Note: the PDK is modified. The flow below ran on ASAP7 with modified .lib files, in which the cells' delays, pin capacitances and power were randomly rescaled. The results are therefore not those of the original ASAP7. The other PDK files (.lef, .gds, wire RC) are unchanged.

**src/rtl/soml_stbc_encoder_if.sv**
```systemverilog
// SOML STBC encoder word/sample handshake bundle.
// master drives words and accepts samples; slave is the encoder side.
interface soml_stbc_encoder_if #(
  parameter int N = 32
);
  logic                in_valid;
  logic                in_ready;
  logic [11:0]         signal_in_12bit;
  logic                out_valid;
  logic                out_ready;
  logic signed [N-1:0] X_out_r;
  logic signed [N-1:0] X_out_i;
  logic                out_slot;
  logic [1:0]          out_ant;
  logic                out_last;

  modport master (
    output in_valid, signal_in_12bit, out_ready,
    input  in_ready, out_valid, X_out_r, X_out_i,
    input  out_slot, out_ant, out_last
  );

  modport slave (
    input  in_valid, signal_in_12bit, out_ready,
    output in_ready, out_valid, X_out_r, X_out_i,
    output out_slot, out_ant, out_last
  );
endinterface

```
**src/rtl/soml_stbc_encoder.sv**
```systemverilog
// SOML space-time encoder: 12-bit word -> 4x2 Alamouti codeword, 8 beats.
// SOML_ENC_UNIT_POWER_EN scales levels by round(2^Q/sqrt(10)).
module soml_stbc_encoder #(
  parameter int Q = 22,
  parameter int N = 32
) (
  input  logic                 clk,
  input  logic                 rst,
  soml_stbc_encoder_if.slave   bus,
  output logic                 busy
);

  localparam logic [1:0] IDLE   = 2'd0;
  localparam logic [1:0] LOAD   = 2'd1;
  localparam logic [1:0] STREAM = 2'd2;

`ifdef SOML_ENC_UNIT_POWER_EN
  localparam logic signed [N-1:0] K =
    N'($rtoi((2.0 ** Q) / $sqrt(10.0) + 0.5));
`endif

  logic [1:0]          state;
  logic [2:0]          beat;
  logic [11:0]         word;
  logic signed [N-1:0] bank_r [8];
  logic signed [N-1:0] bank_i [8];

  logic signed [3:0]   s1r, s1i, s2r, s2i;
  logic signed [3:0]   a1, b1, a2, b2;
  logic [1:0]          p0, p1;
  logic signed [3:0]   lv_r [8];
  logic signed [3:0]   lv_i [8];

  function automatic logic signed [3:0] gray(input logic [1:0] p);
    logic signed [3:0] v;
    case (p)
      2'b00:   v = -4'sd3;
      2'b01:   v = -4'sd1;
      2'b11:   v = 4'sd1;
      default: v = 4'sd3;
    endcase
    return v;
  endfunction

  function automatic logic signed [N-1:0] scale(
    input logic signed [3:0] l
  );
    logic signed [N-1:0] ext;
    ext = {{(N-4){l[3]}}, l};
`ifdef SOML_ENC_UNIT_POWER_EN
    return N'(ext * K);
`else
    return ext <<< Q;
`endif
  endfunction

  always_comb begin
    s1r = gray(word[7:6]);
    s1i = gray(word[5:4]);
    s2r = gray(word[3:2]);
    s2i = gray(word[1:0]);
    // j^r rotation by swap/negate only
    case (word[9:8])
      2'd0: begin a1 = s1r;  b1 = s1i;  a2 = s2r;  b2 = s2i;  end
      2'd1: begin a1 = -s1i; b1 = s1r;  a2 = -s2i; b2 = s2r;  end
      2'd2: begin a1 = -s1r; b1 = -s1i; a2 = -s2r; b2 = -s2i; end
      default: begin
        a1 = s1i; b1 = -s1r; a2 = s2i; b2 = -s2r;
      end
    endcase
    case (word[11:10])
      2'b00:   begin p0 = 2'd0; p1 = 2'd1; end
      2'b01:   begin p0 = 2'd2; p1 = 2'd3; end
      2'b10:   begin p0 = 2'd0; p1 = 2'd2; end
      default: begin p0 = 2'd1; p1 = 2'd3; end
    endcase
    for (int b = 0; b < 8; b++) begin
      lv_r[b] = '0;
      lv_i[b] = '0;
      if (b < 4) begin
        if (2'(b) == p0) begin
          lv_r[b] = a1; lv_i[b] = b1;
        end else if (2'(b) == p1) begin
          lv_r[b] = a2; lv_i[b] = b2;
        end
      end else begin
        if (2'(b - 4) == p0) begin
          lv_r[b] = -a2; lv_i[b] = b2;
        end else if (2'(b - 4) == p1) begin
          lv_r[b] = a1;  lv_i[b] = -b1;
        end
      end
    end
  end

  always_ff @(posedge clk or posedge rst) begin
    if (rst) begin
      state <= IDLE;
      beat  <= '0;
      word  <= '0;
      for (int b = 0; b < 8; b++) begin
        bank_r[b] <= '0;
        bank_i[b] <= '0;
      end
    end else begin
      case (state)
        IDLE: begin
          if (bus.in_valid) begin
            word  <= bus.signal_in_12bit;
            state <= LOAD;
          end
        end
        LOAD: begin
          for (int b = 0; b < 8; b++) begin
            bank_r[b] <= scale(lv_r[b]);
            bank_i[b] <= scale(lv_i[b]);
          end
          beat  <= '0;
          state <= STREAM;
        end
        STREAM: begin
          if (bus.out_ready) begin
            beat <= beat + 3'd1;
            if (beat == 3'd7) state <= IDLE;
          end
        end
        default: state <= IDLE;
      endcase
    end
  end

  always_comb begin
    bus.in_ready  = (state == IDLE);
    bus.out_valid = (state == STREAM);
    busy          = (state != IDLE);
    bus.X_out_r   = '0;
    bus.X_out_i   = '0;
    bus.out_slot  = 1'b0;
    bus.out_ant   = 2'd0;
    bus.out_last  = 1'b0;
    if (state == STREAM) begin
      bus.X_out_r  = bank_r[beat];
      bus.X_out_i  = bank_i[beat];
      bus.out_slot = beat[2];
      bus.out_ant  = beat[1:0];
      bus.out_last = (beat == 3'd7);
    end
  end

endmodule

```
**src/flat_wrapper.sv**
```systemverilog
// flat-port wrapper written by rule: the top's interface ports become plain ports
module soml_stbc_encoder_flat 
#(
  parameter int Q = 22,
  parameter int N = 32
)
  (clk, rst, busy, bus_in_valid, bus_signal_in_12bit, bus_out_ready, bus_in_ready, bus_out_valid, bus_X_out_r, bus_X_out_i, bus_out_slot, bus_out_ant, bus_out_last);
  soml_stbc_encoder_if #(.N(N)) bus_i ();
  input  logic clk;
  input  logic rst;
  output logic busy;
  input wire logic [$bits(bus_i.in_valid)-1:0] bus_in_valid;
  input wire logic [$bits(bus_i.signal_in_12bit)-1:0] bus_signal_in_12bit;
  input wire logic [$bits(bus_i.out_ready)-1:0] bus_out_ready;
  output wire logic [$bits(bus_i.in_ready)-1:0] bus_in_ready;
  output wire logic [$bits(bus_i.out_valid)-1:0] bus_out_valid;
  output wire logic [$bits(bus_i.X_out_r)-1:0] bus_X_out_r;
  output wire logic [$bits(bus_i.X_out_i)-1:0] bus_X_out_i;
  output wire logic [$bits(bus_i.out_slot)-1:0] bus_out_slot;
  output wire logic [$bits(bus_i.out_ant)-1:0] bus_out_ant;
  output wire logic [$bits(bus_i.out_last)-1:0] bus_out_last;
  assign bus_i.in_valid = bus_in_valid;
  assign bus_i.signal_in_12bit = bus_signal_in_12bit;
  assign bus_i.out_ready = bus_out_ready;
  assign bus_in_ready = bus_i.in_ready;
  assign bus_out_valid = bus_i.out_valid;
  assign bus_X_out_r = bus_i.X_out_r;
  assign bus_X_out_i = bus_i.X_out_i;
  assign bus_out_slot = bus_i.out_slot;
  assign bus_out_ant = bus_i.out_ant;
  assign bus_out_last = bus_i.out_last;
  soml_stbc_encoder #(.Q(Q), .N(N)) u_core (.clk(clk), .rst(rst), .bus(bus_i), .busy(busy));
endmodule
```
**config.mk**
```make
export PLATFORM = asap7
export DESIGN_NAME = soml_stbc_encoder_flat
export DESIGN_NICKNAME = d
export VERILOG_FILES = /design/src/rtl/soml_stbc_encoder_if.sv /design/src/rtl/soml_stbc_encoder.sv /design/src/flat_wrapper.sv
export SDC_FILE = /design/constraint.sdc
export NUM_CORES = 1
export LEC_CHECK = 0
export BUFFER_PORTS_ARGS = -buffer_cell BUFx2_ASAP7_75t_R
export CORE_MARGIN = 1
export CORE_UTILIZATION = 40
export CORNER = TC
export CTS_BUF_LIST = BUFx8_ASAP7_75t_R BUFx16f_ASAP7_75t_R
export DETAILED_ROUTE_END_ITERATION = 10
export MAX_ROUTING_LAYER = M5
export SLEW_MARGIN = 20
export SYNTH_ARGS = -nofsm -noshare
export SYNTH_HDL_FRONTEND = slang
export SYNTH_SLANG_ARGS = --single-unit
export TC_NLDM_LIB_FILES = /design/modified/asap7sc7p5t_AO_RVT_TT_nldm_211120.lib /design/modified/asap7sc7p5t_INVBUF_RVT_TT_nldm_220122.lib /design/modified/asap7sc7p5t_OA_RVT_TT_nldm_211120.lib /design/modified/asap7sc7p5t_SIMPLE_RVT_TT_nldm_211120.lib /design/modified/asap7sc7p5t_SEQ_RVT_TT_nldm_220123.lib
export TNS_END_PERCENT = 50
```
**constraint.sdc**
```tcl
# times in ps, capacitances in fF
create_clock -name clk -period 1200 [get_ports clk]
set_input_delay 120 -clock clk [delete_from_list [all_inputs] [get_ports clk]]
set_output_delay 120 -clock clk [all_outputs]
set_load 2 [all_outputs]
```
**asap7_excerpts/config.mk**
```make
# Some lines of asap7/config.mk
# A value set with ?= is a default, which the design's own settings replace.
export DONT_USE_CELLS          = *x1p*_ASAP7* *xp*_ASAP7*
export DONT_USE_CELLS          += SDF* ICG*
export MIN_ROUTING_LAYER       ?= M2
export MIN_CLK_ROUTING_LAYER   ?= M4
export MAX_ROUTING_LAYER       ?= M7
```
**asap7_excerpts/tech.lef**
```lef
# Some lines of asap7/lef/asap7_tech_1x_201209.lef
LAYER M2
  TYPE ROUTING ;
  DIRECTION HORIZONTAL ;
  WIDTH 0.018 ;
  PITCH 0.045 0.036 ;
END M2
LAYER M3
  TYPE ROUTING ;
  DIRECTION VERTICAL ;
  PITCH 0.036 ;
  WIDTH 0.018 ;
END M3
LAYER M4
  TYPE ROUTING ;
  DIRECTION HORIZONTAL ;
  PITCH 0.048 ;
  WIDTH 0.024 ;
END M4
LAYER M5
  TYPE ROUTING ;
  DIRECTION VERTICAL ;
  PITCH 0.048 ;
  WIDTH 0.024 ;
END M5
LAYER M6
  TYPE ROUTING ;
  DIRECTION HORIZONTAL ;
  PITCH 0.064 ;
  WIDTH 0.032 ;
END M6
LAYER M7
  TYPE ROUTING ;
  DIRECTION VERTICAL ;
  PITCH 0.064 ;
  WIDTH 0.032 ;
  TYPE ROUTING ;
  DIRECTION VERTICAL ;
END M7
# Some lines of asap7/lef/asap7sc7p5t_28_R_1x_220121a.lef
SITE asap7sc7p5t
  CLASS CORE ;
  SIZE 0.054 BY 0.270 ;
END asap7sc7p5t
```
**asap7_excerpts/setRC.tcl**
```tcl
# Some lines of asap7/setRC.tcl
# Resistance in kohm and capacitance in fF, per um of wire. Final timing uses extracted values instead.
set_layer_rc -layer M2 -resistance 4.62311E-02 -capacitance 1.84542E-01
set_layer_rc -layer M3 -resistance 3.63251E-02 -capacitance 1.53955E-01
set_layer_rc -layer M4 -resistance 2.03083E-02 -capacitance 1.89434E-01
set_layer_rc -layer M5 -resistance 1.93005E-02 -capacitance 1.71593E-01
set_layer_rc -layer M6 -resistance 1.18619E-02 -capacitance 1.76146E-01
set_layer_rc -layer M7 -resistance 1.25311E-02 -capacitance 1.47030E-01
set_wire_rc -signal -resistance 3.23151E-02 -capacitance 1.73323E-01
set_wire_rc -clock -resistance 5.13971E-02 -capacitance 1.44549E-01
```
**asap7_excerpts/modified/cells.lib**
```liberty
/* Modified .lib (not the original ASAP7 values) */
/* An excerpt, not the whole library; the values are the modified ones that the flow read. Cells:
   for some kinds of gate, the type with the most instances after synthesis of run 1. It also covers
   part of the worst setup path after synthesis of run 1. Delay tables are given for some arcs of
   that path, cut to the rows and columns near its slews and loads. Of an arc's conditions, only
   those that set its delay on the path are kept. The other tables are samples, cut to their first
   index points. Units and nominal conditions, the same in each file, are given once. Everything
   else is left out. */
/* /design/modified/asap7sc7p5t_AO_RVT_TT_nldm_211120.lib (modified) */
library (asap7sc7p5t_AO_RVT_TT_nldm_211120) {
  delay_model : table_lookup;
  capacitive_load_unit (1,ff);
  leakage_power_unit : "1pW";
  time_unit : "1ps";
  voltage_unit : "1V";
  nom_voltage : 0.7;
  lu_table_template (delay_template_7x7_x1) {
    variable_1 : input_net_transition;
    variable_2 : total_output_net_capacitance;
  }
  cell (AO21x1_ASAP7_75t_R) {
    area : 0.08748;
    leakage_power () {
      value : 184.426;
    }
    pin (Y) {
      direction : output;
      function : "(A1 * A2) + (B)";
      max_capacitance : 46.08;
      timing () {
        related_pin : "A1";
        timing_sense : positive_unate;
        timing_type : combinational;
        cell_rise (delay_template_7x7_x1) {
          index_1 ("5, 10, 20");
          index_2 ("0.72, 1.44");
          values ( \
            "28.945, 34.6262", \
            "30.8683, 36.5467", \
            "34.4012, 40.0856" \
          );
        }
      }
    }
    pin (A1) {
      direction : input;
      capacitance : 0.422579;
    }
    pin (A2) {
      direction : input;
      capacitance : 0.433215;
    }
    pin (B) {
      direction : input;
      capacitance : 0.43376;
    }
  }
}
/* /design/modified/asap7sc7p5t_INVBUF_RVT_TT_nldm_220122.lib (modified) */
library (asap7sc7p5t_INVBUF_RVT_TT_nldm_211120) {
  lu_table_template (delay_template_7x7_x1) {
    variable_1 : input_net_transition;
    variable_2 : total_output_net_capacitance;
  }
  power_lut_template (power_template_7x7_x1) {
    variable_1 : input_transition_time;
    variable_2 : total_output_net_capacitance;
  }
  cell (BUFx2_ASAP7_75t_R) {
    area : 0.0729;
    leakage_power () {
      value : 315.144;
    }
    pin (Y) {
      direction : output;
      function : "A";
      max_capacitance : 92.16;
      timing () {
        related_pin : "A";
        timing_sense : positive_unate;
        timing_type : combinational;
        cell_rise (delay_template_7x7_x1) {
          index_1 ("20, 40, 80");
          index_2 ("5.76, 11.52, 23.04");
          values ( \
            "34.3733, 46.9135, 71.8494", \
            "40.464, 53.0578, 77.9298", \
            "48.6304, 61.2919, 86.2226" \
          );
        }
      }
      internal_power () {
        related_pin : "A";
        rise_power (power_template_7x7_x1) {
          index_1 ("5, 10");
          index_2 ("1.44, 2.88");
          values ( \
            "0.149462, 0.156609", \
            "0.146327, 0.152881" \
          );
        }
      }
    }
    pin (A) {
      direction : input;
      capacitance : 0.416738;
    }
  }
  cell (INVx1_ASAP7_75t_R) {
    area : 0.04374;
    leakage_power () {
      value : 100.783;
    }
    pin (Y) {
      direction : output;
      function : "!A";
      max_capacitance : 46.08;
      timing () {
        related_pin : "A";
        timing_sense : negative_unate;
        timing_type : combinational;
        cell_rise (delay_template_7x7_x1) {
          index_1 ("5, 10");
          index_2 ("0.72, 1.44");
          values ( \
            "8.91022, 12.6952", \
            "11.2222, 14.9845" \
          );
        }
      }
    }
    pin (A) {
      direction : input;
      capacitance : 0.557935;
    }
  }
}
/* /design/modified/asap7sc7p5t_OA_RVT_TT_nldm_211120.lib (modified) */
library (asap7sc7p5t_OA_RVT_TT_nldm_211120) {
  lu_table_template (delay_template_7x7_x1) {
    variable_1 : input_net_transition;
    variable_2 : total_output_net_capacitance;
  }
  cell (OA211x2_ASAP7_75t_R) {
    area : 0.11664;
    leakage_power () {
      value : 465.831;
    }
    pin (Y) {
      direction : output;
      function : "(A1 * B * C) + (A2 * B * C)";
      max_capacitance : 92.16;
      timing () {
        related_pin : "B";
        timing_sense : positive_unate;
        timing_type : combinational;
        when : "(A1 * A2 * C)";
        cell_fall (delay_template_7x7_x1) {
          index_1 ("5, 10, 20");
          index_2 ("1.44, 2.88");
          values ( \
            "38.9499, 43.4", \
            "40.8873, 45.3747", \
            "44.5507, 49.0165" \
          );
        }
      }
    }
    pin (A1) {
      direction : input;
      capacitance : 0.468568;
    }
    pin (A2) {
      direction : input;
      capacitance : 0.496232;
    }
    pin (B) {
      direction : input;
      capacitance : 0.37806;
    }
    pin (C) {
      direction : input;
      capacitance : 0.388276;
    }
  }
}
/* /design/modified/asap7sc7p5t_SIMPLE_RVT_TT_nldm_211120.lib (modified) */
library (asap7sc7p5t_SIMPLE_RVT_TT_nldm_211120) {
  lu_table_template (delay_template_7x7_x1) {
    variable_1 : input_net_transition;
    variable_2 : total_output_net_capacitance;
  }
  power_lut_template (power_template_7x7_x1) {
    variable_1 : input_transition_time;
    variable_2 : total_output_net_capacitance;
  }
  cell (AND3x1_ASAP7_75t_R) {
    area : 0.08748;
    leakage_power () {
      value : 242.832;
    }
    pin (Y) {
      direction : output;
      function : "(A * B * C)";
      max_capacitance : 46.08;
      timing () {
        related_pin : "C";
        timing_sense : positive_unate;
        timing_type : combinational;
        cell_fall (delay_template_7x7_x1) {
          index_1 ("5, 10, 20");
          index_2 ("2.88, 5.76");
          values ( \
            "27.175, 38.4426", \
            "29.3679, 40.6211", \
            "33.4567, 44.7392" \
          );
        }
      }
    }
    pin (A) {
      direction : input;
      capacitance : 0.55437;
    }
    pin (B) {
      direction : input;
      capacitance : 0.519834;
    }
    pin (C) {
      direction : input;
      capacitance : 0.519153;
    }
  }
  cell (NAND2x1_ASAP7_75t_R) {
    area : 0.08748;
    leakage_power () {
      value : 263.671;
    }
    pin (Y) {
      direction : output;
      function : "(!A) + (!B)";
      max_capacitance : 46.08;
      timing () {
        related_pin : "B";
        timing_sense : negative_unate;
        timing_type : combinational;
        cell_fall (delay_template_7x7_x1) {
          index_1 ("40, 80, 160");
          index_2 ("0.72, 1.44, 2.88");
          values ( \
            "18.5813, 24.3348, 33.3606", \
            "23.0128, 30.7986, 43.2294", \
            "27.7491, 38.3337, 55.3899" \
          );
        }
      }
      internal_power () {
        related_pin : "B";
        rise_power (power_template_7x7_x1) {
          index_1 ("5, 10, 20");
          index_2 ("0.72, 1.44, 2.88");
          values ( \
            "0.170628, 0.177415, 0.182912", \
            "0.163915, 0.169233, 0.175384", \
            "0.157274, 0.161321, 0.16745" \
          );
        }
      }
    }
    pin (A) {
      direction : input;
      capacitance : 0.980281;
    }
    pin (B) {
      direction : input;
      capacitance : 0.980428;
    }
  }
  cell (NOR2x1_ASAP7_75t_R) {
    area : 0.08748;
    leakage_power () {
      value : 233.879;
    }
    pin (Y) {
      direction : output;
      function : "(!A * !B)";
      max_capacitance : 46.08;
      timing () {
        related_pin : "A";
        timing_sense : negative_unate;
        timing_type : combinational;
        cell_rise (delay_template_7x7_x1) {
          index_1 ("5, 10, 20");
          index_2 ("0.72, 1.44");
          values ( \
            "15.3836, 20.0341", \
            "17.8759, 22.563", \
            "21.8329, 27.0485" \
          );
        }
      }
    }
    pin (A) {
      direction : input;
      capacitance : 0.89121;
    }
    pin (B) {
      direction : input;
      capacitance : 0.90529;
    }
  }
  cell (OR3x1_ASAP7_75t_R) {
    area : 0.08748;
    leakage_power () {
      value : 291.42;
    }
    pin (Y) {
      direction : output;
      function : "(A) + (B) + (C)";
      max_capacitance : 46.08;
      timing () {
        related_pin : "C";
        timing_sense : positive_unate;
        timing_type : combinational;
        cell_fall (delay_template_7x7_x1) {
          index_1 ("5, 10, 20");
          index_2 ("0.72, 1.44");
          values ( \
            "32.1547, 36.2661", \
            "33.4351, 37.5714", \
            "35.8369, 39.9674" \
          );
        }
      }
    }
    pin (A) {
      direction : input;
      capacitance : 0.585594;
    }
    pin (B) {
      direction : input;
      capacitance : 0.547531;
    }
    pin (C) {
      direction : input;
      capacitance : 0.547815;
    }
  }
  cell (TIEHIx1_ASAP7_75t_R) {
    area : 0.04374;
    leakage_power () {
      value : 1.52569;
    }
    pin (H) {
      direction : output;
      function : "1";
    }
  }
  cell (XNOR2x2_ASAP7_75t_R) {
    area : 0.16038;
    leakage_power () {
      value : 416.305;
    }
    pin (Y) {
      direction : output;
      function : "(A * B) + (!A * !B)";
      max_capacitance : 92.16;
      timing () {
        related_pin : "A";
        timing_sense : positive_unate;
        timing_type : combinational;
        when : "B";
        cell_rise (delay_template_7x7_x1) {
          index_1 ("5, 10, 20");
          index_2 ("1.44, 2.88");
          values ( \
            "34.6334, 40.4782", \
            "36.4594, 42.3035", \
            "40.015, 45.8397" \
          );
        }
      }
    }
    pin (A) {
      direction : input;
      capacitance : 0.680859;
    }
    pin (B) {
      direction : input;
      capacitance : 0.658244;
    }
  }
}
/* /design/modified/asap7sc7p5t_SEQ_RVT_TT_nldm_220123.lib (modified) */
library (asap7sc7p5t_SEQ_RVT_TT_nldm_220123) {
  lu_table_template (delay_template_7x7) {
    variable_1 : input_net_transition;
    variable_2 : total_output_net_capacitance;
  }
  power_lut_template (passive_power_template_7x1) {
    variable_1 : input_transition_time;
  }
  cell (DFFASRHQNx1_ASAP7_75t_R) {
    area : 0.37908;
    leakage_power () {
      value : 738.701;
    }
    pin (QN) {
      direction : output;
      function : "IQN";
      max_capacitance : 46.08;
      timing () {
        related_pin : "CLK";
        timing_sense : non_unate;
        timing_type : rising_edge;
        cell_rise (delay_template_7x7) {
          index_1 ("5, 10");
          index_2 ("0.72, 1.44, 2.88, 5.76");
          values ( \
            "90.7762, 99.9565, 115.053, 140.022", \
            "93.8289, 103.006, 118.113, 143.084" \
          );
        }
      }
    }
    pin (CLK) {
      direction : input;
      capacitance : 0.3194;
      internal_power () {
        when : "(!D * !RESETN * !SETN * !QN)";
        rise_power (passive_power_template_7x1) {
          index_1 ("5, 10, 20");
          values ( \
            "0.202931, 0.200722, 0.197013" \
          );
        }
      }
    }
    pin (D) {
      direction : input;
      capacitance : 0.387559;
    }
    pin (RESETN) {
      direction : input;
      capacitance : 0.510455;
    }
    pin (SETN) {
      direction : input;
      capacitance : 0.74482;
    }
    ff (IQN,IQNN) {
      clear : "!SETN";
      clocked_on : "CLK";
      next_state : "!D";
      preset : "!RESETN";
    }
  }
}
```
# results with the modified .lib
Word-level counts from Yosys, hierarchy flattened
Index checks and enable logic that the tools add are counted.
{"block": "totals", "out_inout_bits": 71, "reg_bits": 81, "wordCells": 126, "inputBits": 16}
{"block": "op_classes", "addsub": 7, "muxes": 59, "order_cmp": 1, "bitwise": 1, "eq_ne": 24, "reduce_logical": 15}
{"cell": "$bmux 32 s3", "count": 2}
{"cell": "$mux 32", "count": 6}
{"cell": "$mux 4", "count": 32}
{"cell": "$pmux 4 s3", "count": 8}
{"cell": "$neg 4->4", "count": 6}
{"cell": "$logic_not 2->1", "count": 9}
{"cell": "$eq 2x1->1 const B", "count": 7}
{"cell": "$eq 2x2->1 const B", "count": 7}
{"cell": "$eq 2x2->1 const A", "count": 4}
{"cell": "$mux 2", "count": 4}
{"cell": "$pmux 2 s2", "count": 2}
{"cell": "$pmux 2 s3", "count": 1}
{"cell": "$pmux 3 s2", "count": 1}
{"cell": "$eq 1x2->1 const A", "count": 2}
{"cell": "$ge 4x4->1 const B", "count": 1}
{"cell": "$ne 2x2->1 const B", "count": 2}
{"cell": "$not 3->4", "count": 1}
{"cell": "$reduce_and 2->1", "count": 2}
{"cell": "$reduce_bool 2->1", "count": 2}
{"cell": "$add 3x1->3 const B", "count": 1}
{"cell": "$eq 3x3->1 const B", "count": 1}
{"cell": "$mux 3", "count": 1}
{"cell": "$reduce_and 3->1", "count": 1}
{"cell": "$mux 1", "count": 2}
{"cell": "other kinds (2)", "count": 2}

Logic depth before layout (Yosys ltp)
Gate-level depths: netlist of run 1.
{"block": "depth", "depth_word": 7, "ltp_mapped": 7, "mapped_depth_nobuf": 5}

Least setup slack after synthesis of run 1
No wires, ideal clock.
{"block": "synth_path", "path_type": "reg2out", "from": "register u_core.beat[1]", "to": "output port bus_X_out_r[25]", "t_arrival_ps": 355.8, "required_time_ps": 1080.0, "n_path_buf": 3, "path_slack_ps": 724.2, "path_stages_with_launch": 8, "cell_sequence": "DFFASRHQNx1 > BUFx2 > BUFx2 > NAND2x1 > OA211x2 > OR3x1 > AND3x1 > BUFx2"}
{"block": "synth_between", "elab_chain_cells": 5}
{"element": "from (decl)", "line_no": "soml_stbc_encoder.sv:23", "text": "logic [2:0] beat;"}
{"element": "from (signal assigned)", "line_no": "soml_stbc_encoder.sv:123", "text": "beat <= beat + 3'd1;"}
{"element": "$not 3->4 (not written as such)", "line_no": "soml_stbc_encoder.sv:142", "text": "bus.X_out_r = bank_r[beat];"}
{"element": "$bmux 32 s3", "line_no": "soml_stbc_encoder.sv:142"}
{"element": "$mux 32 (not written as such) (2 in a row)", "line_no": "soml_stbc_encoder.sv:142"}
{"element": "$mux 32", "line_no": "soml_stbc_encoder.sv:141", "text": "if (state == STREAM) begin"}
{"element": "to (decl)", "line_no": "flat_wrapper.sv:17", "text": "output wire logic [$bits(bus_i.X_out_r)-1:0] bus_X_out_r;"}
No other way between the ends. The select of a mux whose other input is x is not followed.

Worst setup path after layout of run 1
{"block": "layout_path", "from": "register u_core.beat[0]", "to": "output port bus_X_out_i[30]"}
{"block": "layout_between", "elab_chain_cells": 5}
{"element": "$not 3->4 (not written as such)", "line_no": "soml_stbc_encoder.sv:143", "text": "bus.X_out_i = bank_i[beat];"}
{"element": "$bmux 32 s3", "line_no": "soml_stbc_encoder.sv:143"}
{"element": "$mux 32 (not written as such) (2 in a row)", "line_no": "soml_stbc_encoder.sv:143"}
{"element": "$mux 32", "line_no": "soml_stbc_encoder.sv:141"}
{"element": "to (decl)", "line_no": "flat_wrapper.sv:18", "text": "output wire logic [$bits(bus_i.X_out_i)-1:0] bus_X_out_i;"}
No other way between the ends. The select of a mux whose other input is x is not followed.

The excerpt's cells in the synthesized netlist of run 1
{"lib_cell": "BUFx2", "count": 92, "total_area_um2": 6.707}
{"lib_cell": "DFFASRHQNx1", "count": 53, "total_area_um2": 20.091}
{"lib_cell": "INVx1", "count": 35, "total_area_um2": 1.531}
{"lib_cell": "NAND2x1", "count": 32, "total_area_um2": 2.799}
{"lib_cell": "AO21x1", "count": 20, "total_area_um2": 1.750}
{"lib_cell": "OA211x2", "count": 19, "total_area_um2": 2.216}
{"lib_cell": "OR3x1", "count": 19, "total_area_um2": 1.662}
{"lib_cell": "AND3x1", "count": 15, "total_area_um2": 1.312}
{"lib_cell": "XNOR2x2", "count": 11, "total_area_um2": 1.764}
{"lib_cell": "NOR2x1", "count": 8, "total_area_um2": 0.700}
{"lib_cell": "TIEHIx1", "count": 1, "total_area_um2": 0.044}
{"lib_cell": "types not in the excerpt (25)", "count": 84, "total_area_um2": 10.468}
{"lib_cell": "all cells", "count": 389, "total_area_um2": 51.045}

Cell delays on the worst setup path before layout of run 1
No wires, ideal clock.
{"block": "synth_path_start", "path_type": "reg2out", "launch_clock_arrival_ps": 0.0}
{"lib_cell": "DFFASRHQNx1", "pins": "CLK to QN", "edge_in_out": "rise to rise", "in_slew_ps": 0.0, "fanout": 3, "load_fF": 1.88, "cell_delay_ps": 101.5, "out_arrival_ps": 101.5}
{"lib_cell": "BUFx2", "pins": "A to Y", "edge_in_out": "rise to rise", "in_slew_ps": 53.6, "fanout": 10, "load_fF": 6.21, "cell_delay_ps": 44.2, "out_arrival_ps": 145.7}
{"lib_cell": "BUFx2", "pins": "A to Y", "edge_in_out": "rise to rise", "in_slew_ps": 34.5, "fanout": 10, "load_fF": 8.82, "cell_delay_ps": 45.5, "out_arrival_ps": 191.2}
{"lib_cell": "NAND2x1", "pins": "B to Y", "edge_in_out": "rise to fall", "in_slew_ps": 46.2, "fanout": 1, "load_fF": 0.37, "cell_delay_ps": 16.3, "out_arrival_ps": 207.6}
{"lib_cell": "OA211x2", "pins": "B to Y", "edge_in_out": "fall to fall", "in_slew_ps": 19.2, "fanout": 1, "load_fF": 0.55, "cell_delay_ps": 41.5, "out_arrival_ps": 249.1}
{"lib_cell": "OR3x1", "pins": "C to Y", "edge_in_out": "fall to fall", "in_slew_ps": 14.8, "fanout": 1, "load_fF": 0.51, "cell_delay_ps": 33.4, "out_arrival_ps": 282.4}
{"lib_cell": "AND3x1", "pins": "C to Y", "edge_in_out": "fall to fall", "in_slew_ps": 12.8, "fanout": 8, "load_fF": 4.92, "cell_delay_ps": 38.5, "out_arrival_ps": 320.9}
{"lib_cell": "BUFx2", "pins": "A to Y", "edge_in_out": "fall to fall", "in_slew_ps": 42.3, "fanout": 1, "load_fF": 2.00, "cell_delay_ps": 34.9, "out_arrival_ps": 355.8}
{"block": "synth_capture", "t_arrival_ps": 355.8, "required_time_ps": 1080.0, "path_slack_ps": 724.2}

# results with the modified .lib
==> results of run 1 <==
## routing by layer
layer  vias up  share of wire
M7           -              0
M5           0          0.035
M6           0              0
M3         205           0.46
M2        1763           0.42
M4          46          0.091
M1        1238              -
## per-stage QoR
stage           util  instances
2_1_floorplan      -        484
3_3_place_gp   0.428        509
3_5_place_dp   0.428        509
4_1_cts        0.437        517
5_1_grt        0.444        521
6_report       0.444        521
## registers in the layout, summed over array words and instances (netlist names)
name and count:
u_core.state 2, u_core.bank_i 20, u_core.word 12, u_core.bank_r 16, u_core.beat 3
## power by group through the flow
| stage | Sequential, mW | Combinational, mW | Clock, mW |
|---|---|---|---|
| after floorplan | 0.0761 | 0.202 | 0 |
| after global placement | 0.0881 | 0.200 | 0 |
| after detailed placement | 0.0883 | 0.201 | 0 |
| after CTS | 0.0873 | 0.202 | 0.0292 |
| after global routing | 0.0889 | 0.213 | 0.0309 |
| final | 0.0870 | 0.203 | 0.0287 |
## worst paths after layout
path,endpoint,slack [ps],cells past startpoint
worst min-delay path,u_core.word[5]$_DFFE_PP0P_,54,2
worst max-delay path,bus_X_out_i[30],551,5
min in group clk,u_core.word[7]$_DFFE_PP0P_,81,2
worst min register to register,u_core.bank_i[24]$_DFFE_PP0P_,97,1
worst max register to register,u_core.bank_i[183]$_DFFE_PP0P_,647,4
max in group asynchronous,u_core.bank_i[23]$_DFFE_PP0P_,1051,4
## layout by cell type, fill, tap and decap left out, types with 2 or more instances in the layout
cell type	instances
DFFASRHQNx1_ASAP7_75t_R	53
TIEHIx1_ASAP7_75t_R	53
TIELOx1_ASAP7_75t_R	44
BUFx2_ASAP7_75t_R	42
INVx1_ASAP7_75t_R	34
NAND2x1_ASAP7_75t_R	32
AO21x1_ASAP7_75t_R	20
OR3x1_ASAP7_75t_R	19
OA21x2_ASAP7_75t_R	19
OA211x2_ASAP7_75t_R	19
AND3x1_ASAP7_75t_R	15
OAI22x1_ASAP7_75t_R	12
XNOR2x2_ASAP7_75t_R	11
NOR2x1_ASAP7_75t_R	8
AO222x2_ASAP7_75t_R	6
AOI22x1_ASAP7_75t_R	6
BUFx8_ASAP7_75t_R	6
AND2x2_ASAP7_75t_R	5
AND4x1_ASAP7_75t_R	4
AOI21x1_ASAP7_75t_R	4
XOR2x2_ASAP7_75t_R	2
NAND3x1_ASAP7_75t_R	2
AO221x1_ASAP7_75t_R	2
AO22x1_ASAP7_75t_R	2
OA22x2_ASAP7_75t_R	2
AO32x1_ASAP7_75t_R	2
INVx2_ASAP7_75t_R	2
BUFx12f_ASAP7_75t_R	2
BUFx6f_ASAP7_75t_R	2
## cell families (layout without fill, tap and decap cells)
group / after synthesis / in the layout / share of synthesized area
AOI/OAI and AO/OA: 95 / 95 / 0.220
xor gates and xnor gates: 15 / 15 / 0.0477
buffers and inverters: 135 / 90 / 0.178
DFF: 53 / 53 / 0.394
other: 2 / 97 / 0.00171
and+or+nand+nor: 89 / 89 / 0.159
## area by class of cell
cell class	count	area (sq um)	area share
timing repair buffer	47	3.97	0.0719
clock buffer	6	1.05	0.0190
tie	97	4.24	0.0769
inverter	35	1.55	0.0280
multi-input combinational	199	21.8	0.394
sequential	53	20.1	0.364
clock inverter	2	0.131	0.00238
tap	82	2.39	0.0433
## worst max-delay path: cells and delay by family (launching register included)
kind	cells	cell delay [ps]
buffers and inverters	2	128
flip-flops	1	176
AO/OA/AOI/OAI	3	171
==> results.sh, run 1 <==
export IMPL_dr_wl_m4_um=87
export IMPL_wirelength_m2_um=399
export IMPL_drv_slew=0
export IMPL_synth_area_sq_um=51.0
export IMPL_max_cap_violations=0
export IMPL_global_route_wire_length_before_repair_mm=1.52
export IMPL_critical_path_max_fanout=15
export IMPL_async_flop_share=1.00
export IMPL_ctsLongestPathBuffers=2
export IMPL_place_gp_congestion=0.576
export IMPL_place_worst_setup_slack_ps=610
export IMPL_power_clock_fraction=0.090
export IMPL_route_detailed_vias_per_inst=6.24
export IMPL_unrepaired_setup_endpoints_after_global_routing="false"
export IMPL_min_period_ps=649
export IMPL_final_setup_worst_slack_ps=551
export IMPL_required_ps=1080
export IMPL_yosysTopAreaCellShare=0.394
export IMPL_critical_path_endpoint_type="primary output"
export IMPL_synth_most_common_cell="BUFx2_ASAP7_75t_R"
export IMPL_critical_path_cell_chain="INVx1 -> OA211x2 -> AO21x1 -> OA211x2 -> BUFx2"
export IMPL_postRouteWirelength_um=960
export IMPL_worst_ep_arrival_time_ps=529
export IMPL_detail_route_wl_per_cell_um=1.84
export IMPL_worst_hold_path_type="input port to async pin"
export IMPL_flow_area_growth_from_synthesis_pct=8.11
export IMPL_gr_busiest_metal="M2"
export IMPL_synth_cell_types=36
export IMPL_post_cts_resized=0
export IMPL_insertion_delay_ps=52
export IMPL_timing_critical_path_mode_cell="OA211x2_ASAP7_75t_R"
export IMPL_worst_slew_pin_slew_ps=211
export IMPL_dpl_cell_area_sq_um=53.2
export IMPL_seqPwrFrac=0.273
export IMPL_report_power_total_uw=319
export IMPL_start_util=0.411
export IMPL_ys_ff_latch=53
export IMPL_grt_pass1_vias=3004
export IMPL_route_detailed_drc=0
export IMPL_top_level_ports=87
export IMPL_antenna_left=0
export IMPL_floorplan_die_height_um=13.3
export IMPL_drt_initial_drc_count=83
export IMPL_synth_top_cells_by_count="92 x BUFx2_ASAP7_75t_R, 53 x DFFASRHQNx1_ASAP7_75t_R, 35 x INVx1_ASAP7_75t_R"
export IMPL_max_slew_margin=0.339
export IMPL_yosys_most_used_dff="DFFASRHQNx1_ASAP7_75t_R"
export IMPL_grtUsagem3=0.124
export IMPL_groute_layer_m4_usage=0.0195
export IMPL_max_clock_freq_mhz=1540
export IMPL_timing_hold_ws_ps=54.3
export IMPL_synth_seq_area_share=0.394
export IMPL_static_leakage_power_nw=84.7
export IMPL_slowest_delay_ps=176
export IMPL_fill_cells=672
export IMPL_die_area_sq_um=177
export IMPL_warning_count_from_the_yosys_run=1
export IMPL_post_route_period_util=0.541
export IMPL_setup_fix_buffers_added_after_clock_tree_synthesis=0
export IMPL_cts_sinks=53
export IMPL_pd_cells_nw_per_um2=5780
export IMPL_grt_total_usage=0.0861
export IMPL_core_sq_um=124
export IMPL_cts_buffers=5
export IMPL_maximum_number_of_pins_on_one_net_before_global_route_repair=54
export IMPL_dr_total_vias=3252
export IMPL_place_hpwl_um=712
export IMPL_place_port_buffers=42
export IMPL_postCtsHoldBufs=0
export IMPL_clock_skew_ps=2.55
export IMPL_setup_viol_count_final=0
export IMPL_status="finished clean"
export IMPL_slowest_stage="DFFASRHQNx1_ASAP7_75t_R"
export IMPL_clk_transition_reported_paths_ps=18
export IMPL_critical_path_reg2reg_startpoint="u_core.state[0]$_DFFE_PP0P_"
export IMPL_dr_pass1_iters=3
export IMPL_final_setup_tns_ps=0
export IMPL_rows=41
export IMPL_cts_htree_levels=2
export IMPL_routed_wl_m3_um=438
export IMPL_antenna_diode_count=0
export IMPL_combPwrFrac=0.637
export IMPL_ctsRootBufferMaster="BUFx8_ASAP7_75t_R"
export IMPL_power_ir_vdd_worst_mv=2.20
export IMPL_criticalPathCategory="register to primary output"
export IMPL_final_area_sq_um=55.2
export IMPL_crit_path_start="u_core.beat[0]$_DFFE_PP0P_"
export IMPL_intPower_uw=184
export IMPL_setup_crit_start_kind="register"
export IMPL_post_synth_inst_count=389
export IMPL_synth_area_top_cells="DFFASRHQNx1_ASAP7_75t_R 39%, BUFx2_ASAP7_75t_R 13%, NAND2x1_ASAP7_75t_R 5.5%, OA211x2_ASAP7_75t_R 4.3%, OA21x2_ASAP7_75t_R 3.8%"
export IMPL_fin_nets=454
export IMPL_synth_largest_area_cell="DFFASRHQNx1_ASAP7_75t_R"
export IMPL_mean_syn_cell_area_sq_um=0.131
export IMPL_die_width_um=13.3
export IMPL_switching_share_of_total_power=0.424
export IMPL_fraction_of_layout_instances_using_a_drive_strength_above_1=0.280
export IMPL_final_hold_viol_count=0
export IMPL_switching_power_uw=135
export IMPL_grt_overflow_total=0
export IMPL_gr_usage_m2=0.161
export IMPL_cts_tree="done"
Power figures use the tool's default switching activity.
==> inputs of run 2 (changes only) <==
Settings changed: ABC_AREA set to 1.
Clock period 1200 ps to 650 ps, I/O delays scaled along.
# results with the modified .lib
==> run 2 against run 1 <==
Effect of this change:
- register-to-register slack got worse by 470 ps
- synthesized cell count rose by 17%
- flip-flop and latch count did not move
- utilization fell by 1.1 points
- clock power rose by 86%
- synthesized area rose by 13%
- power rose by 110%
- setup slack got worse by 430 ps
- count of clock-buffer cells in the layout did not move
- die area rose by 11%
- largest power group unchanged
==> results.sh, run 2 <==
export IMPL_postCtsHoldBufs=0
export IMPL_clock_skew_ps=2.31
export IMPL_largest_reg_flops=20
export IMPL_antenna_diode_count=0
export IMPL_dr_wl_m4_um=69
export IMPL_top_level_ports=87
export IMPL_synth_largest_area_cell="DFFASRHQNx1_ASAP7_75t_R"
export IMPL_post_route_period_util=0.816
export IMPL_unrepaired_setup_endpoints_after_global_routing="false"
export IMPL_switching_power_uw=314
export IMPL_die_area_sq_um=196
export IMPL_highest_count_cells_in_the_layout_ignoring_fill_and_taps="67 x OAI21x1_ASAP7_75t_R, 53 x DFFASRHQNx1_ASAP7_75t_R, 53 x TIEHIx1_ASAP7_75t_R"
export IMPL_grt_pass1_vias=3515
export IMPL_wirelength_m2_um=448
export IMPL_cts_buffers=5
export IMPL_min_period_ps=531
export IMPL_synth_area_top_cells="DFFASRHQNx1_ASAP7_75t_R 35%, OAI21x1_ASAP7_75t_R 14%, BUFx2_ASAP7_75t_R 11%, AO21x1_ASAP7_75t_R 7.0%, OAI22x1_ASAP7_75t_R 4.6%"
export IMPL_intPower_uw=342
export IMPL_max_clock_freq_mhz=1880
export IMPL_core_sq_um=142
export IMPL_drt_initial_drc_count=58
export IMPL_timing_hold_ws_ps=17.9
export IMPL_fin_nets=529
export IMPL_combPwrFrac=0.686
export IMPL_critical_path_endpoint_type="primary output"
export IMPL_floorplan_die_height_um=14.0
export IMPL_route_detailed_drc=0
export IMPL_required_ps=585
export IMPL_global_route_wire_length_before_repair_mm=1.72
export IMPL_routed_wl_m3_um=498
export IMPL_worst_slew_pin_slew_ps=170
export IMPL_synth_cell_types=31
export IMPL_ys_ff_latch=53
export IMPL_dr_total_vias=3748
export IMPL_maximum_number_of_pins_on_one_net_before_global_route_repair=54
export IMPL_final_hold_viol_count=0
export IMPL_ctsLongestPathBuffers=2
export IMPL_dr_pass1_iters=4
export IMPL_max_slew_margin=0.468
export IMPL_max_cap_violations=0
export IMPL_worst_hold_path_type="input port to async pin"
export IMPL_power_ir_vdd_worst_mv=2.22
export IMPL_yosys_most_used_dff="DFFASRHQNx1_ASAP7_75t_R"
export IMPL_seqPwrFrac=0.233
export IMPL_post_cts_resized=0
export IMPL_warning_count_from_the_yosys_run=1
export IMPL_synth_most_common_cell="BUFx2_ASAP7_75t_R"
export IMPL_final_core_util=0.433
export IMPL_reg_top3="u_core.bank_i: 20 flops, u_core.bank_r: 16 flops, u_core.word: 12 flops"
export IMPL_yosysTopAreaCellShare=0.349
export IMPL_async_flop_share=1.00
export IMPL_route_detailed_vias_per_inst=6.23
export IMPL_critical_path_max_fanout=23
export IMPL_place_worst_setup_slack_ps=182
export IMPL_setup_viol_count_final=0
export IMPL_detail_route_wl_per_cell_um=1.77
export IMPL_setup_crit_start_kind="register"
export IMPL_final_setup_tns_ps=0
export IMPL_start_util=0.406
export IMPL_switching_share_of_total_power=0.478
export IMPL_setup_fix_buffers_added_after_clock_tree_synthesis=0
export IMPL_criticalPathCategory="register to primary output"
export IMPL_post_synth_inst_count=457
export IMPL_insertion_delay_ps=52
export IMPL_fraction_of_layout_instances_using_a_drive_strength_above_1=0.218
export IMPL_max_flop_register="u_core.bank_i"
export IMPL_worst_ep_arrival_time_ps=466
export IMPL_clk_transition_reported_paths_ps=19
export IMPL_ctsRootBufferMaster="BUFx8_ASAP7_75t_R"
export IMPL_power_clock_fraction=0.081
export IMPL_grt_total_usage=0.0892
export IMPL_most_common_cell_after_layout_fill_and_taps_aside="OAI21x1_ASAP7_75t_R"
export IMPL_pd_cells_nw_per_um2=10700
export IMPL_place_port_buffers=42
export IMPL_cts_htree_levels=2
export IMPL_postRouteWirelength_mm=1.06
export IMPL_static_leakage_power_nw=96.5
export IMPL_flow_area_growth_from_synthesis_pct=6.64
export IMPL_status="finished clean"
export IMPL_synth_top_cells_by_count="84 x BUFx2_ASAP7_75t_R, 67 x OAI21x1_ASAP7_75t_R, 53 x DFFASRHQNx1_ASAP7_75t_R"
export IMPL_drv_slew=0
export IMPL_place_hpwl_um=805
export IMPL_cts_tree="done"
export IMPL_die_width_um=14.0
export IMPL_synth_area_sq_um=57.6
export IMPL_final_setup_worst_slack_ps=119
export IMPL_rows=44
export IMPL_mean_syn_cell_area_sq_um=0.126
export IMPL_cts_sinks=53
export IMPL_grt_overflow_total=0
export IMPL_antenna_left=0
export IMPL_synth_seq_area_share=0.349
export IMPL_place_gp_congestion=0.579
run 2: cell count changes in the layout (fill, tap and decap cells not counted), moves of 9 or more:
cell and delta:
OA211x2_ASAP7_75t_R -17, OR3x1_ASAP7_75t_R -12, AO21x1_ASAP7_75t_R +26, AND2x2_ASAP7_75t_R +14, AND3x1_ASAP7_75t_R +13, NAND2x1_ASAP7_75t_R -22
XNOR2x2_ASAP7_75t_R -11, OA21x2_ASAP7_75t_R -17, AOI21x1_ASAP7_75t_R +13, INVx2_ASAP7_75t_R +9, OAI21x1_ASAP7_75t_R +67, NOR2x1_ASAP7_75t_R +12
run 2: routing by layer:
metal | global-route usage | share of wire | vias up
M1 | - | - | 1448
M2 | 0.165 | 0.42 | 2063
M3 | 0.127 | 0.47 | 185
M4 | 0.0177 | 0.065 | 52
M5 | 0.0261 | 0.044 | 0
M6 | - | 0 | 0
M7 | - | 0 | -
run 2: logic make-up (layout without fill, tap and decap cells):
group,after synthesis,count (layout),synth area share
flops,53,53,0.349
simple gates,99,99,0.163
compound gates,154,154,0.297
other cells,2,97,0.00152
buf+inv,149,111,0.189
run 2: power by group through the flow:
stage	Clock (mW)	Sequential [mW]	Combinational, mW
3_3_place_gp	0	0.154	0.448
3_5_place_dp	0	0.155	0.451
4_1_cts	0.0548	0.153	0.452
5_1_grt	0.0580	0.156	0.476
2_1_floorplan	0	0.142	0.439
6_report	0.0534	0.153	0.450
run 2: final timing paths:
path                                                 from                        endpoint  slack, ps  cells past startpoint
max reg2reg                    u_core.word[9]$_DFFE_PP0P_  u_core.bank_r[247]$_DFFE_PP0P_        177                      4
min reg2reg                u_core.bank_i[247]$_DFFE_PP0P_  u_core.bank_i[247]$_DFFE_PP0P_         92                      1
min in group clk                             bus_in_valid     u_core.state[0]$_DFFE_PP0P_         45                      2
max                            u_core.beat[0]$_DFFE_PP0P_                 bus_X_out_r[27]        119                      7
min                                                   rst      u_core.word[4]$_DFFE_PP0P_         18                      3
max in group asynchronous                             rst  u_core.bank_i[247]$_DFFE_PP0P_        534                      5
run 2: metrics by stage:
step / area [sq um] / cells / total power [mW]
detailed placement: 59.6 / 591 / 0.606
finish: 61.4 / 602 / 0.656
global placement: 59.6 / 591 / 0.602
global route: 61.4 / 602 / 0.690
CTS: 60.8 / 599 / 0.659
floorplan: 61.7 / 552 / 0.581
run 2: layout make-up:
type                            instances  area (sq um)
Fill cell                             767          80.4
Multi-Input combinational cell        253          26.5
Sequential cell                        53          20.1
Tie cell                               97          4.24
Timing Repair Buffer                   50          4.10
Inverter                               53          2.70
Tap cell                               88          2.57
Clock buffer                            6          1.05
Clock inverter                          2         0.131
run 2: critical path: stages (launching register included):
cell	delay, ps
DFFASRHQNx1_ASAP7_75t_R	96
BUFx3_ASAP7_75t_R	47
INVx1_ASAP7_75t_R	86
AO21x1_ASAP7_75t_R	78
NAND2x1_ASAP7_75t_R	24
INVx1_ASAP7_75t_R	15
OAI21x1_ASAP7_75t_R	27
BUFx2_ASAP7_75t_R	35
